**src/rtl/countdown_pkg.sv**
```systemverilog
// Shared types and constants for the MM:SS countdown timer.
//   state_e      : timer FSM state encoding (2 bits)
//   SEC_TENS_MAX : wrap value of the seconds-tens digit
//   DIGIT_MAX    : wrap value of the ones and minutes-tens digits
//   SEC_MAX      : largest loadable seconds value
//   to_bcd()     : binary 0..99 to two packed BCD digits {tens, ones}
package countdown_pkg;

  typedef enum logic [1:0] {
    StIdle    = 2'd0,
    StRunning = 2'd1,
    StPaused  = 2'd2,
    StExpired = 2'd3
  } state_e;

  localparam logic [3:0] SEC_TENS_MAX = 4'd5;
  localparam logic [3:0] DIGIT_MAX    = 4'd9;
  localparam logic [6:0] SEC_MAX      = 7'd59;

  // Caller guarantees v <= 99, so both results fit in one BCD digit.
  function automatic logic [7:0] to_bcd(input logic [6:0] v);
    logic [3:0] tens;
    logic [3:0] ones;
    tens = 4'(v / 7'd10);
    ones = 4'(v % 7'd10);
    return {tens, ones};
  endfunction

endpackage

```
**src/rtl/bcd_digit_down.sv**
```systemverilog
// One BCD digit of a down-counter with synchronous load and borrow chaining.
//   clk, n_rst : clock, asynchronous active-high reset (digit -> 0)
//   dec_en     : decrement this digit by one
//   load_en    : copy load_val into the digit (wins over dec_en)
//   load_val   : value to load
//   wrap_val   : value the digit takes when decremented from 0
//   digit      : registered digit value
//   borrow_out : dec_en while digit is 0; drives the next digit's dec_en
module bcd_digit_down (
  input  logic       clk,
  input  logic       n_rst,
  input  logic       dec_en,
  input  logic       load_en,
  input  logic [3:0] load_val,
  input  logic [3:0] wrap_val,
  output logic [3:0] digit,
  output logic       borrow_out
);

  logic [3:0] digit_d;
  logic [3:0] digit_q;

  always_comb begin
    digit_d = digit_q;
    if (load_en) begin
      digit_d = load_val;
    end else if (dec_en) begin
      digit_d = (digit_q == 4'd0) ? wrap_val : digit_q - 4'd1;
    end
  end

  always_ff @(posedge clk or posedge n_rst) begin
    if (n_rst) begin
      digit_q <= 4'd0;
    end else begin
      digit_q <= digit_d;
    end
  end

  assign digit      = digit_q;
  assign borrow_out = dec_en && (digit_q == 4'd0);

endmodule

```
**src/rtl/countdown_timer.sv**
```systemverilog
// User-presettable MM:SS countdown driven by a once-per-second tick.
//   clk, n_rst          : clock, asynchronous active-high reset
//   second_tick         : one-cycle pulse per second
//   load                : load clamped preset, return to idle (highest priority)
//   start_stop          : toggle run / pause; starts from idle when count != 00:00
//   preset_min/sec      : binary preset, clamped to MAX_MINUTES:59
//   min_tens..sec_ones  : registered BCD count
//   running             : high while counting
//   done                : high while expired
//   expire              : one-cycle pulse on entry to the expired state
module countdown_timer
  import countdown_pkg::*;
#(
  parameter int unsigned MAX_MINUTES = 99
) (
  input  logic       clk,
  input  logic       n_rst,
  input  logic       second_tick,
  input  logic       load,
  input  logic       start_stop,
  input  logic [6:0] preset_min,
  input  logic [5:0] preset_sec,
  output logic [3:0] min_tens,
  output logic [3:0] min_ones,
  output logic [3:0] sec_tens,
  output logic [3:0] sec_ones,
  output logic       running,
  output logic       done,
  output logic       expire
);

  localparam logic [6:0] MaxMin = 7'(MAX_MINUTES);

  state_e state_d, state_q;
  logic   running_q, done_q, expire_q;

  logic [6:0]  min_clamp;
  logic [6:0]  sec_clamp;
  logic [15:0] load_bcd;
  logic        count_zero;
  logic        count_one;
  logic        dec_en;
  logic [3:0]  borrow;

  // Preset clamping and binary -> BCD conversion.
  always_comb begin
    min_clamp = (preset_min > MaxMin) ? MaxMin : preset_min;
    sec_clamp = ({1'b0, preset_sec} > SEC_MAX) ? SEC_MAX : {1'b0, preset_sec};
    load_bcd  = {to_bcd(min_clamp), to_bcd(sec_clamp)};
  end

  assign count_zero = (min_tens == 4'd0) && (min_ones == 4'd0) &&
                      (sec_tens == 4'd0) && (sec_ones == 4'd0);
  assign count_one  = (min_tens == 4'd0) && (min_ones == 4'd0) &&
                      (sec_tens == 4'd0) && (sec_ones == 4'd1);

  // Zero gate keeps the count from wrapping below 00:00.
  assign dec_en = !load && second_tick && (state_q == StRunning) && !count_zero;

  bcd_digit_down u_sec_ones (
    .clk        (clk),
    .n_rst      (n_rst),
    .dec_en     (dec_en),
    .load_en    (load),
    .load_val   (load_bcd[3:0]),
    .wrap_val   (DIGIT_MAX),
    .digit      (sec_ones),
    .borrow_out (borrow[0])
  );

  bcd_digit_down u_sec_tens (
    .clk        (clk),
    .n_rst      (n_rst),
    .dec_en     (borrow[0]),
    .load_en    (load),
    .load_val   (load_bcd[7:4]),
    .wrap_val   (SEC_TENS_MAX),
    .digit      (sec_tens),
    .borrow_out (borrow[1])
  );

  bcd_digit_down u_min_ones (
    .clk        (clk),
    .n_rst      (n_rst),
    .dec_en     (borrow[1]),
    .load_en    (load),
    .load_val   (load_bcd[11:8]),
    .wrap_val   (DIGIT_MAX),
    .digit      (min_ones),
    .borrow_out (borrow[2])
  );

  bcd_digit_down u_min_tens (
    .clk        (clk),
    .n_rst      (n_rst),
    .dec_en     (borrow[2]),
    .load_en    (load),
    .load_val   (load_bcd[15:12]),
    .wrap_val   (DIGIT_MAX),
    .digit      (min_tens),
    .borrow_out (borrow[3])
  );

  // Priority: load > second_tick > start_stop.
  always_comb begin
    state_d = state_q;
    if (load) begin
      state_d = StIdle;
    end else begin
      unique case (state_q)
        StIdle: begin
          if (start_stop && !count_zero) state_d = StRunning;
        end
        StRunning: begin
          // A borrow out of the top digit would mean underflow; treat it as expiry too.
          if (second_tick && (count_one || borrow[3])) begin
            state_d = StExpired;
          end else if (start_stop) begin
            state_d = StPaused;
          end
        end
        StPaused: begin
          if (start_stop) state_d = StRunning;
        end
        StExpired: begin
          state_d = StExpired;
        end
        default: state_d = StIdle;
      endcase
    end
  end

  always_ff @(posedge clk or posedge n_rst) begin
    if (n_rst) begin
      state_q   <= StIdle;
      running_q <= 1'b0;
      done_q    <= 1'b0;
      expire_q  <= 1'b0;
    end else begin
      state_q   <= state_d;
      running_q <= (state_d == StRunning);
      done_q    <= (state_d == StExpired);
      expire_q  <= (state_d == StExpired) && (state_q != StExpired);
    end
  end

  assign running = running_q;
  assign done    = done_q;
  assign expire  = expire_q;

endmodule

```
**config.mk**
```make
export PLATFORM = asap7
export DESIGN_NAME = countdown_timer
export DESIGN_NICKNAME = d
export VERILOG_FILES = /design/src/rtl/countdown_pkg.sv /design/src/rtl/bcd_digit_down.sv /design/src/rtl/countdown_timer.sv
export SDC_FILE = /design/constraint.sdc
export NUM_CORES = 1
export LEC_CHECK = 0
export BUFFER_PORTS_ARGS = -buffer_cell BUFx4_ASAP7_75t_R
export CAP_MARGIN = 20
export CORE_ASPECT_RATIO = 1.75
export CORE_UTILIZATION = 45
export CORNER = TC
export CTS_CLUSTER_DIAMETER = 30
export DETAILED_ROUTE_END_ITERATION = 12
export PLACE_DENSITY_LB_ADDON = 0.2
export SYNTH_ARGS = -nofsm -noshare
export SYNTH_HDL_FRONTEND = slang
export SYNTH_SLANG_ARGS = --single-unit
```
**constraint.sdc**
```tcl
# times in ps, capacitances in fF
create_clock -name clk -period 630 [get_ports clk]
set_clock_uncertainty 10 [all_clocks]
set_input_delay 31.5 -clock clk [delete_from_list [all_inputs] [get_ports clk]]
set_output_delay 31.5 -clock clk [all_outputs]
set_load 0.5 [all_outputs]
```
==> out/metrics.yaml, run 1 <==
synth:
  syn_area_sq_um: 30.0
  synth_top_flop_cell: "DFFASRHQNx1"
  async_reset_ff_share_pct: 100
  syn_inst: 258
  yosys_warnings: 1
  avgSynthCellArea_sq_um: 0.116
  ys_seq_elements: 21
  yosysSeqAreaShare_pct: 26.5
  ys_types: 34
grt:
  grt_pass1_wl_mm: 1.01
  grt_pass1_vias: 2294
  grt_max_degree: 26
  gr-usage-all-layers_pct: 7.26
  grt-ovfl-total: 0
clocking:
  ctsHoldBuffers: 2
  numCtsBuffers: 3
  clk-insertion-delay-late_ps: 48
  post-cts-setup-buffer-count: 0
  cts-root-buf: "BUFx2"
  clock-sinks: 21
  h-tree-depth: 1
  path_clk_slew_ps: 36
  cts_tree: "done"
  clockBufferDepth: 2
  cts_resized: 0
finish:
  fin_nets: 321
  layout_common_cells: "INVx1, BUFx4, AO21x1"
  insertedDiodeCount: 0
  syn2layout_area_growth_pct: 19.3
  layout_commonest_cell: "INVx1"
  fill_cells: 392
  drive_gt1_share_pct: 37.4
min_path:
  hold-path-cell-count: 2
  hold_class: "in -> reg"
  worstHoldStart: "load"
  whs_endpoint: "u_sec_ones.digit[3]$_DFFE_PP0P_"
critical_path:
  timing.rr.end: "u_sec_ones.digit[2]$_DFFE_PP0P_"
  timing.rr.start: "u_min_ones.digit[0]$_DFFE_PP0P_"
  cp_cell_sequence: "AND4x2 -> AND4x2 -> NOR2x1 -> AO21x1 -> OA211x2 -> NOR2x1"
  required_ps: 653
  crit_path_start: "u_min_ones.digit[0]$_DFFE_PP0P_"
  cp_slowest_stage_delay_ps: 91
  critPathSlowestCell: "DFFASRHQNx1"
  startpoint_type: "flip-flop"
  crit_arrival_ps: 338
  setup.worst_path.end_class: "flip-flop"
  r2r_cells: 6
  r2r_slack_ps: 315
  cp_max_fo: 8
  timing.setup.critical_path_class: "reg -> reg"
floorplanning:
  io_pins: 37
  die_w_um: 8.18
  coreArea_sq_um: 64.3
  die_area_sq_um: 105
  row_count: 39
  die_h_um: 12.8
  initial_utilization_pct: 46.8
power_and_ir_drop:
  finalPower_mw: 0.106
  pwr_density_cell_nw_per_um2: 2970
  vdd.ir_drop.worst_mv: 0.662
  leakage_nw: 25.8
drt:
  drtAntennaViolNets: 0
  drc: 0
  drtPass1Iterations: 3
  drt_iter0_markers: 54
  vias: 2450
  wl_per_cell_um: 1.55
  wl_um: 590
  viasPerCell: 6.45
timing:
  setup_viol: 0
  fin_crit_sh_pct: 50.0
  fin_setup_tns_ps: 0
  finalHoldViolCount: 0
  slew_violations: 0
  max_slew_margin_pct: 43.9
  fin_crit_ps: 315
  rsz0062_at_grt: "false"
  timing.hold.ws_ps: 2.06
  timing.fmax_mhz: 3180
  tightest_slew_ps: 180
placement:
  globalplace.congestion: 0.517
  detailed_place_hpwl_um: 456
  numPortBuffers: 36
run:
  cap_violations: 0
run_status:
  status: "finished clean"
==> logic make-up after synthesis <==
| kind of cell | synth area share [%] |
|---|---|
| AND/OR/NAND/NOR | 27.3 |
| AO/OA/AOI/OAI | 29.2 |
| buffers and inverters | 10.7 |
| flip-flops | 26.5 |
| XOR/XNOR | 5.34 |
| adder cells (fa/ha/maj) | 0.873 |
| other | 0.146 |
==> state kept, by name, summed over array words and instances, names as in the netlist <==
| register | flops |
|---|---|
| u_min_ones.digit | 4 |
| u_min_tens.digit | 4 |
| u_sec_tens.digit | 4 |
| running | 1 |
| done | 1 |
| state_q | 2 |
| expire | 1 |
| u_sec_ones.digit | 4 |
==> metrics by stage <==
step	area [sq um]	std cells	utilization (%)	worst slack, ps
after global routing	35.8	380	55.8	305
after detailed placement	35.4	374	55.1	283
after global placement	35.4	374	55.1	285
after CTS	35.8	380	55.8	315
final	35.8	380	55.8	315
after floorplan	30.9	278	-	342
==> cells in the mapped netlist (7+ instances only) <==
cell          n  area [sq um]
AND3x1       14          1.22
AND2x2        7         0.612
XNOR2x2       9          1.44
AND4x2       10          1.17
INVx1        40          1.75
OR4x1         8         0.816
DFFASRHQNx1  21          7.96
OA211x2       9          1.05
BUFx2        15          1.09
OR3x1        20          1.75
AO21x1       27          2.36
AOI21x1       7         0.816
OA21x2       23          2.35
==> where the power goes <==
part           internal, mW  total [mW]  leakage, nW  switching (mW)
Combinational        0.0257      0.0465         22.0          0.0207
Clock               0.00649      0.0188        0.273          0.0123
Sequential           0.0347      0.0412         3.57         0.00648
Total                0.0669       0.106         25.8          0.0395
==> critical path, delay by kind of cell (launching register included) <==
family / cells / cell delay, ps
AO/OA/AOI/OAI: 2 / 60
AND/OR/NAND/NOR: 4 / 137
flip-flops: 1 / 91
==> layout make-up <==
type | count | area [sq um] | area share (%)
inverter | 40 | 1.75 | 4.88
sequential | 21 | 7.96 | 22.2
tap | 78 | 2.27 | 6.35
clock buffer | 4 | 0.292 | 0.814
tie | 21 | 0.919 | 2.56
timing repair buffer | 38 | 3.82 | 10.7
multi-input combinational | 178 | 18.8 | 52.5
==> how the worst max path moves through the flow <==
stage                                                 end  cells after the start  slack, ps
final                     u_sec_ones.digit[2]$_DFFE_PP0P_                      6        315
after detailed placement  u_min_ones.digit[3]$_DFFE_PP0P_                      7        283
after global routing      u_min_tens.digit[1]$_DFFE_PP0P_                      6        305
after global placement    u_min_ones.digit[3]$_DFFE_PP0P_                      7        285
after floorplan           u_min_ones.digit[3]$_DFFE_PP0P_                      6        342
after CTS                 u_sec_ones.digit[2]$_DFFE_PP0P_                      6        315
==> layer usage <==
layer	track usage, %	part of all wire, %	routed length [um]	vias up
M1	-	-	-	974
M2	14.8	36	214	1361
M3	16.3	55	322	94
M4	0.911	5.4	32	21
M5	3.15	3.7	22	0
M6	0	0	0	0
M7	0	0	0	-
(Power assumes the default switching activity.)
==> run 2: changes to the inputs <==
==> constraint.sdc (replaced) <==
# times in ps, capacitances in fF
create_clock -name clk -period 318 [get_ports clk]
set_clock_uncertainty 10 [all_clocks]
set_input_delay 15.9 -clock clk [delete_from_list [all_inputs] [get_ports clk]]
set_output_delay 15.9 -clock clk [all_outputs]
set_load 0.5 [all_outputs]
==> run 2 against run 1 <==
Net effect: setup slack worse by 290 ps; combinational power is 120% higher; cell area is 3.3% higher; via count is 0.69% higher; die area stayed put; sequential power is 85% higher; worst hold slack better by 2.8 ps; first-iteration DRC count is 13% lower.
==> out/metrics.yaml, run 2 (synthesized netlist as in run 1, its figures left out) <==
clocking:
  cts_tree: "done"
  clk-insertion-delay-late_ps: 48
  clockBufferDepth: 2
  cts-root-buf: "BUFx2"
  clock-sinks: 21
  numCtsBuffers: 3
  path_clk_slew_ps: 35
  h-tree-depth: 1
run:
  cap_violations: 0
floorplanning:
  row_count: 39
  coreArea_sq_um: 64.3
  die_area_sq_um: 105
  die_w_um: 8.18
  io_pins: 37
  die_h_um: 12.8
  initial_utilization_pct: 46.8
finish:
  layout_commonest_cell: "INVx1"
  fin_nets: 335
  syn2layout_area_growth_pct: 23.2
  layout_common_cells: "INVx1, BUFx4, AO21x1"
  insertedDiodeCount: 0
  drive_gt1_share_pct: 40.2
  fin_area_sq_um: 37.0
critical_path:
  cp_slowest_stage_delay_ps: 74
  crit_path_start: "u_sec_tens.digit[2]$_DFFE_PP0P_"
  timing.setup.critical_path_class: "reg -> reg"
  timing.rr.start: "u_sec_tens.digit[2]$_DFFE_PP0P_"
  timing.rr.end: "u_min_tens.digit[1]$_DFFE_PP0P_"
  r2r_cells: 6
  critPathSlowestCell: "DFFASRHQNx1"
  startpoint_type: "flip-flop"
  crit_arrival_ps: 315
  setup.worst_path.end_class: "flip-flop"
  required_ps: 340
  cp_max_fo: 4
  r2r_slack_ps: 25
  cp_cell_sequence: "AND4x2 -> AND2x2 -> AND4x2 -> AND5x1 -> AO21x1 -> AO21x1"
grt:
  gr-usage-all-layers_pct: 7.44
  grt_pass1_wl_mm: 1.04
  grt-ovfl-total: 0
  grt_max_degree: 24
  grt_pass1_vias: 2395
timing:
  setup_viol: 0
  slew_violations: 0
  fin_setup_tns_ps: 0
  timing.hold.ws_ps: 4.91
  finalHoldViolCount: 0
  fin_crit_sh_pct: 92.0
  fin_crit_ps: 293
  timing.fmax_mhz: 3420
  rsz0062_at_grt: "false"
  tightest_slew_ps: 180
  max_slew_margin_pct: 43.7
drt:
  wl_um: 607
  drtAntennaViolNets: 0
  drt_iter0_markers: 47
  wl_per_cell_um: 1.54
  drc: 0
  drtPass1Iterations: 3
  viasPerCell: 6.26
  vias: 2467
placement:
  globalplace.congestion: 0.521
  placed_cell_area_sq_um: 36.4
  numPortBuffers: 36
  detailed_place_hpwl_um: 482
power_and_ir_drop:
  leakage_nw: 27.3
  pwr_density_cell_nw_per_um2: 5860
  vdd.ir_drop.worst_mv: 1.65
min_path:
  worstHoldStart: "preset_min[1]"
  hold-path-cell-count: 3
  hold_class: "in -> reg"
  whs_endpoint: "u_min_ones.digit[3]$_DFFE_PP0P_"
run_status:
  status: "finished clean"
[run 2: worst max-delay path, delay by kind of cell (launching register included)]
| family | cells | cell delay (ps) |
|---|---|---|
| simple gates | 4 | 159 |
| flops | 1 | 74 |
| compound gates | 2 | 33 |
[run 2: area by class of cell]
cell class,count,area (sq um)
Clock buffer,4,0.292
Fill cell,403,27.2
Inverter,40,1.75
Multi-Input combinational cell,178,18.8
Sequential cell,21,7.96
Tap cell,78,2.27
Tie cell,21,0.919
Timing Repair Buffer,52,5.00
[run 2: power by group]
group | internal, mW | switching, mW | leakage, nW
logic | 0.0564 | 0.0481 | 23.5
registers | 0.0687 | 0.00751 | 3.57
clock network | 0.0129 | 0.0234 | 0.273
total | 0.138 | 0.0789 | 27.3
[run 2: how the worst max path moves through the flow]
stage | end
after floorplan | u_min_ones.digit[3]$_DFFE_PP0P_
after global placement | u_sec_ones.digit[2]$_DFFE_PP0P_
after detailed placement | u_min_tens.digit[1]$_DFFE_PP0P_
after CTS | u_min_tens.digit[1]$_DFFE_PP0P_
after global routing | u_min_tens.digit[1]$_DFFE_PP0P_
final | u_min_tens.digit[1]$_DFFE_PP0P_
[run 2: layer usage]
metal / up-vias / wire length (um) / GRT usage, %
M4: 19 / 33 / 1.07
M2: 1355 / 204 / 14.0
M5: 0 / 21 / 2.79
M6: 0 / 0 / 0
M7: - / 0 / 0
M1: 1002 / - / -
M3: 91 / 348 / 17.8
[run 2: through the flow]
stage / total power [mW] / setup WS, ps / util [%] / cells
after CTS: 0.218 / 25.2 / 57.5 / 393
after global routing: 0.226 / 19.7 / 57.6 / 394
final: 0.217 / 25.4 / 57.6 / 394
after global placement: 0.181 / 34.3 / 56.6 / 385
after detailed placement: 0.182 / 30.9 / 56.6 / 385
after floorplan: 0.152 / 30.0 / - / 278
[run 2: what timing repair did]
action	4_1_cts	5_1_grt
gates resized for setup	0	0
endpoints found under the hold margin	3	1
hold buffers	4	1
setup buffers	0	0
==> run 3: changes to the inputs <==
--- a/config.mk
+++ b/config.mk
@@ -8,6 +8,7 @@
 export BUFFER_PORTS_ARGS = -buffer_cell BUFx4_ASAP7_75t_R
 export CAP_MARGIN = 20
 export CORE_ASPECT_RATIO = 1.75
+export CORE_MARGIN = 1.2
 export CORE_UTILIZATION = 45
 export CORNER = TC
 export CTS_CLUSTER_DIAMETER = 30
==> constraint.sdc (replaced) <==
# times in ps, capacitances in fF
create_clock -name clk -period 318 [get_ports clk]
set_clock_uncertainty 10 [all_clocks]
set_input_delay 79.5 -clock clk [delete_from_list [all_inputs] [get_ports clk]]
set_output_delay 79.5 -clock clk [all_outputs]
set_load 0.5 [all_outputs]
==> run 3 against run 2 <==
Net effect: register-to-register slack hardly changed; cell count is 1.0% higher; first-iteration DRC count is 6.4% higher; core utilization is 0.66 points higher; maximum frequency is 0.34% lower; sequential power is 0.8% lower; setup slack worse by 1.0 ps; highest routed layer unchanged.
==> out/metrics.yaml, run 3 (synthesized netlist as in run 1, its figures left out) <==
run_status:
  status: "finished clean"
clocking:
  post-cts-setup-buffer-count: 0
  clk-insertion-delay-late_ps: 47
  h-tree-depth: 1
  clockBufferDepth: 2
  cts_tree: "done"
  path_clk_slew_ps: 34
  cts_resized: 0
  cts-root-buf: "BUFx2"
  clock-sinks: 21
  ctsHoldBuffers: 0
  numCtsBuffers: 3
critical_path:
  timing.rr.start: "u_sec_tens.digit[2]$_DFFE_PP0P_"
  required_ps: 352
  crit_path_start: "u_sec_tens.digit[2]$_DFFE_PP0P_"
  timing.setup.critical_path_class: "reg -> reg"
  startpoint_type: "flip-flop"
  crit_arrival_ps: 327
  setup.worst_path.end_class: "flip-flop"
  cp_max_fo: 5
timing:
  finalHoldViolCount: 0
  rsz0062_at_grt: "false"
  timing.fmax_mhz: 3410
  slew_violations: 0
  tightest_slew_ps: 182
  setup_viol: 0
  fin_crit_ps: 294
  fin_setup_tns_ps: 0
  fin_crit_sh_pct: 92.3
  max_slew_margin_pct: 43.0
  timing.hold.ws_ps: 47.0
finish:
  insertedDiodeCount: 0
  layout_commonest_cell: "INVx1"
  drive_gt1_share_pct: 40.9
  syn2layout_area_growth_pct: 24.6
  fill_cells: 399
  fin_nets: 339
  layout_common_cells: "INVx1, BUFx4, AO21x1"
drt:
  drc: 0
  drt_iter0_markers: 50
  m2_length_um: 212
  drtAntennaViolNets: 0
  wl_um: 614
  m4_length_um: 26
  viasPerCell: 6.28
  vias: 2501
  wl_per_cell_um: 1.54
  drtPass1Iterations: 4
  m3WireLength_um: 351
power_and_ir_drop:
  p_seq_share_pct: 34.7
  p_sw_share_pct: 36.0
  p_comb_share_pct: 48.8
  clkPwrFrac_pct: 16.4
  internal-power_mw: 0.139
  pwr_density_cell_nw_per_um2: 5820
  vdd.ir_drop.worst_mv: 1.73
  leakage_nw: 28.0
  p_sw_mw: 0.0784
placement:
  globalplace.congestion: 0.489
  numPortBuffers: 36
  detailed_place_hpwl_um: 487
min_path:
  worstHoldStart: "preset_min[0]"
  hold_class: "in -> reg"
floorplanning:
  die_w_um: 8.58
  row_count: 39
  io_pins: 37
  coreArea_sq_um: 64.3
  initial_utilization_pct: 46.8
  die_h_um: 13.2
  die_area_sq_um: 113
grt:
  grt_pass1_vias: 2433
  gr-usage-all-layers_pct: 6.70
  grt_pass1_wl_mm: 1.04
  grt_max_degree: 24
  grt-ovfl-total: 0
run:
  cap_violations: 0
==> run 3: cell types whose count changed in the layout (fill, tap and decap cells not counted) <==
cell / previous run / this run
BUFx3: 11 / 20
BUFx2: 9 / 4
==> run 3: through the flow <==
step / util, % / worst slack (ps) / instances / power (mW) / area [sq um]
after floorplan: - / 26.5 / 278 / 0.152 / 30.9
after global placement: 57.8 / 11.7 / 394 / 0.183 / 37.1
after detailed placement: 57.8 / 9.89 / 394 / 0.184 / 37.1
after CTS: 58.3 / 24.9 / 398 / 0.219 / 37.4
after global routing: 58.3 / 19.8 / 398 / 0.227 / 37.4
final: 58.3 / 24.4 / 398 / 0.218 / 37.4
==> run 3: final cells by class <==
class                      instances  area (sq um)  share of cell area (%)
tie                               21         0.919                    2.45
inverter                          40          1.75                    4.67
clock buffer                       4         0.292                   0.779
tap                               78          2.27                    6.07
sequential                        21          7.96                    21.3
timing repair buffer              56          5.42                    14.5
multi-input combinational        178          18.8                    50.3
==> run 3: final timing paths <==
kind | endpoint | slack, ps | cells past startpoint
max | u_min_ones.digit[2]$_DFFE_PP0P_ | 24 | 6
min | u_min_ones.digit[0]$_DFFE_PP0P_ | 47 | 2
max reg2reg | u_min_ones.digit[2]$_DFFE_PP0P_ | 24 | 6
min reg2reg | done$_DFF_PP0_ | 65 | 1
max in group asynchronous | u_sec_tens.digit[0]$_DFFE_PP0P_ | 197 | 2
min in group asynchronous | u_min_ones.digit[0]$_DFFE_PP0P_ | 69 | 2
==> run 3: critical path, stage by stage, from the launching register on <==
cell and delay [ps]:
DFFASRHQNx1 76, AND4x2 49, INVx1 18, OA211x2 43
AND2x4 27, OR3x1 29, OA211x2 37
==> run 3: power groups by stage <==
stage                     combinational (mW)  clock (mW)  sequential, mW
after floorplan                       0.0729           0          0.0795
after global placement                 0.106           0          0.0776
after detailed placement               0.106           0          0.0778
after CTS                              0.107      0.0367          0.0757
after global routing                   0.112      0.0387          0.0762
final                                  0.106      0.0358          0.0756
==> run 3: routing by layer <==
metal	share of wire [%]	GRT usage, %
M7	0	0
M6	0	0
M5	3.7	2.69
M4	4.2	0.744
M3	57	16.3
M2	35	12.3
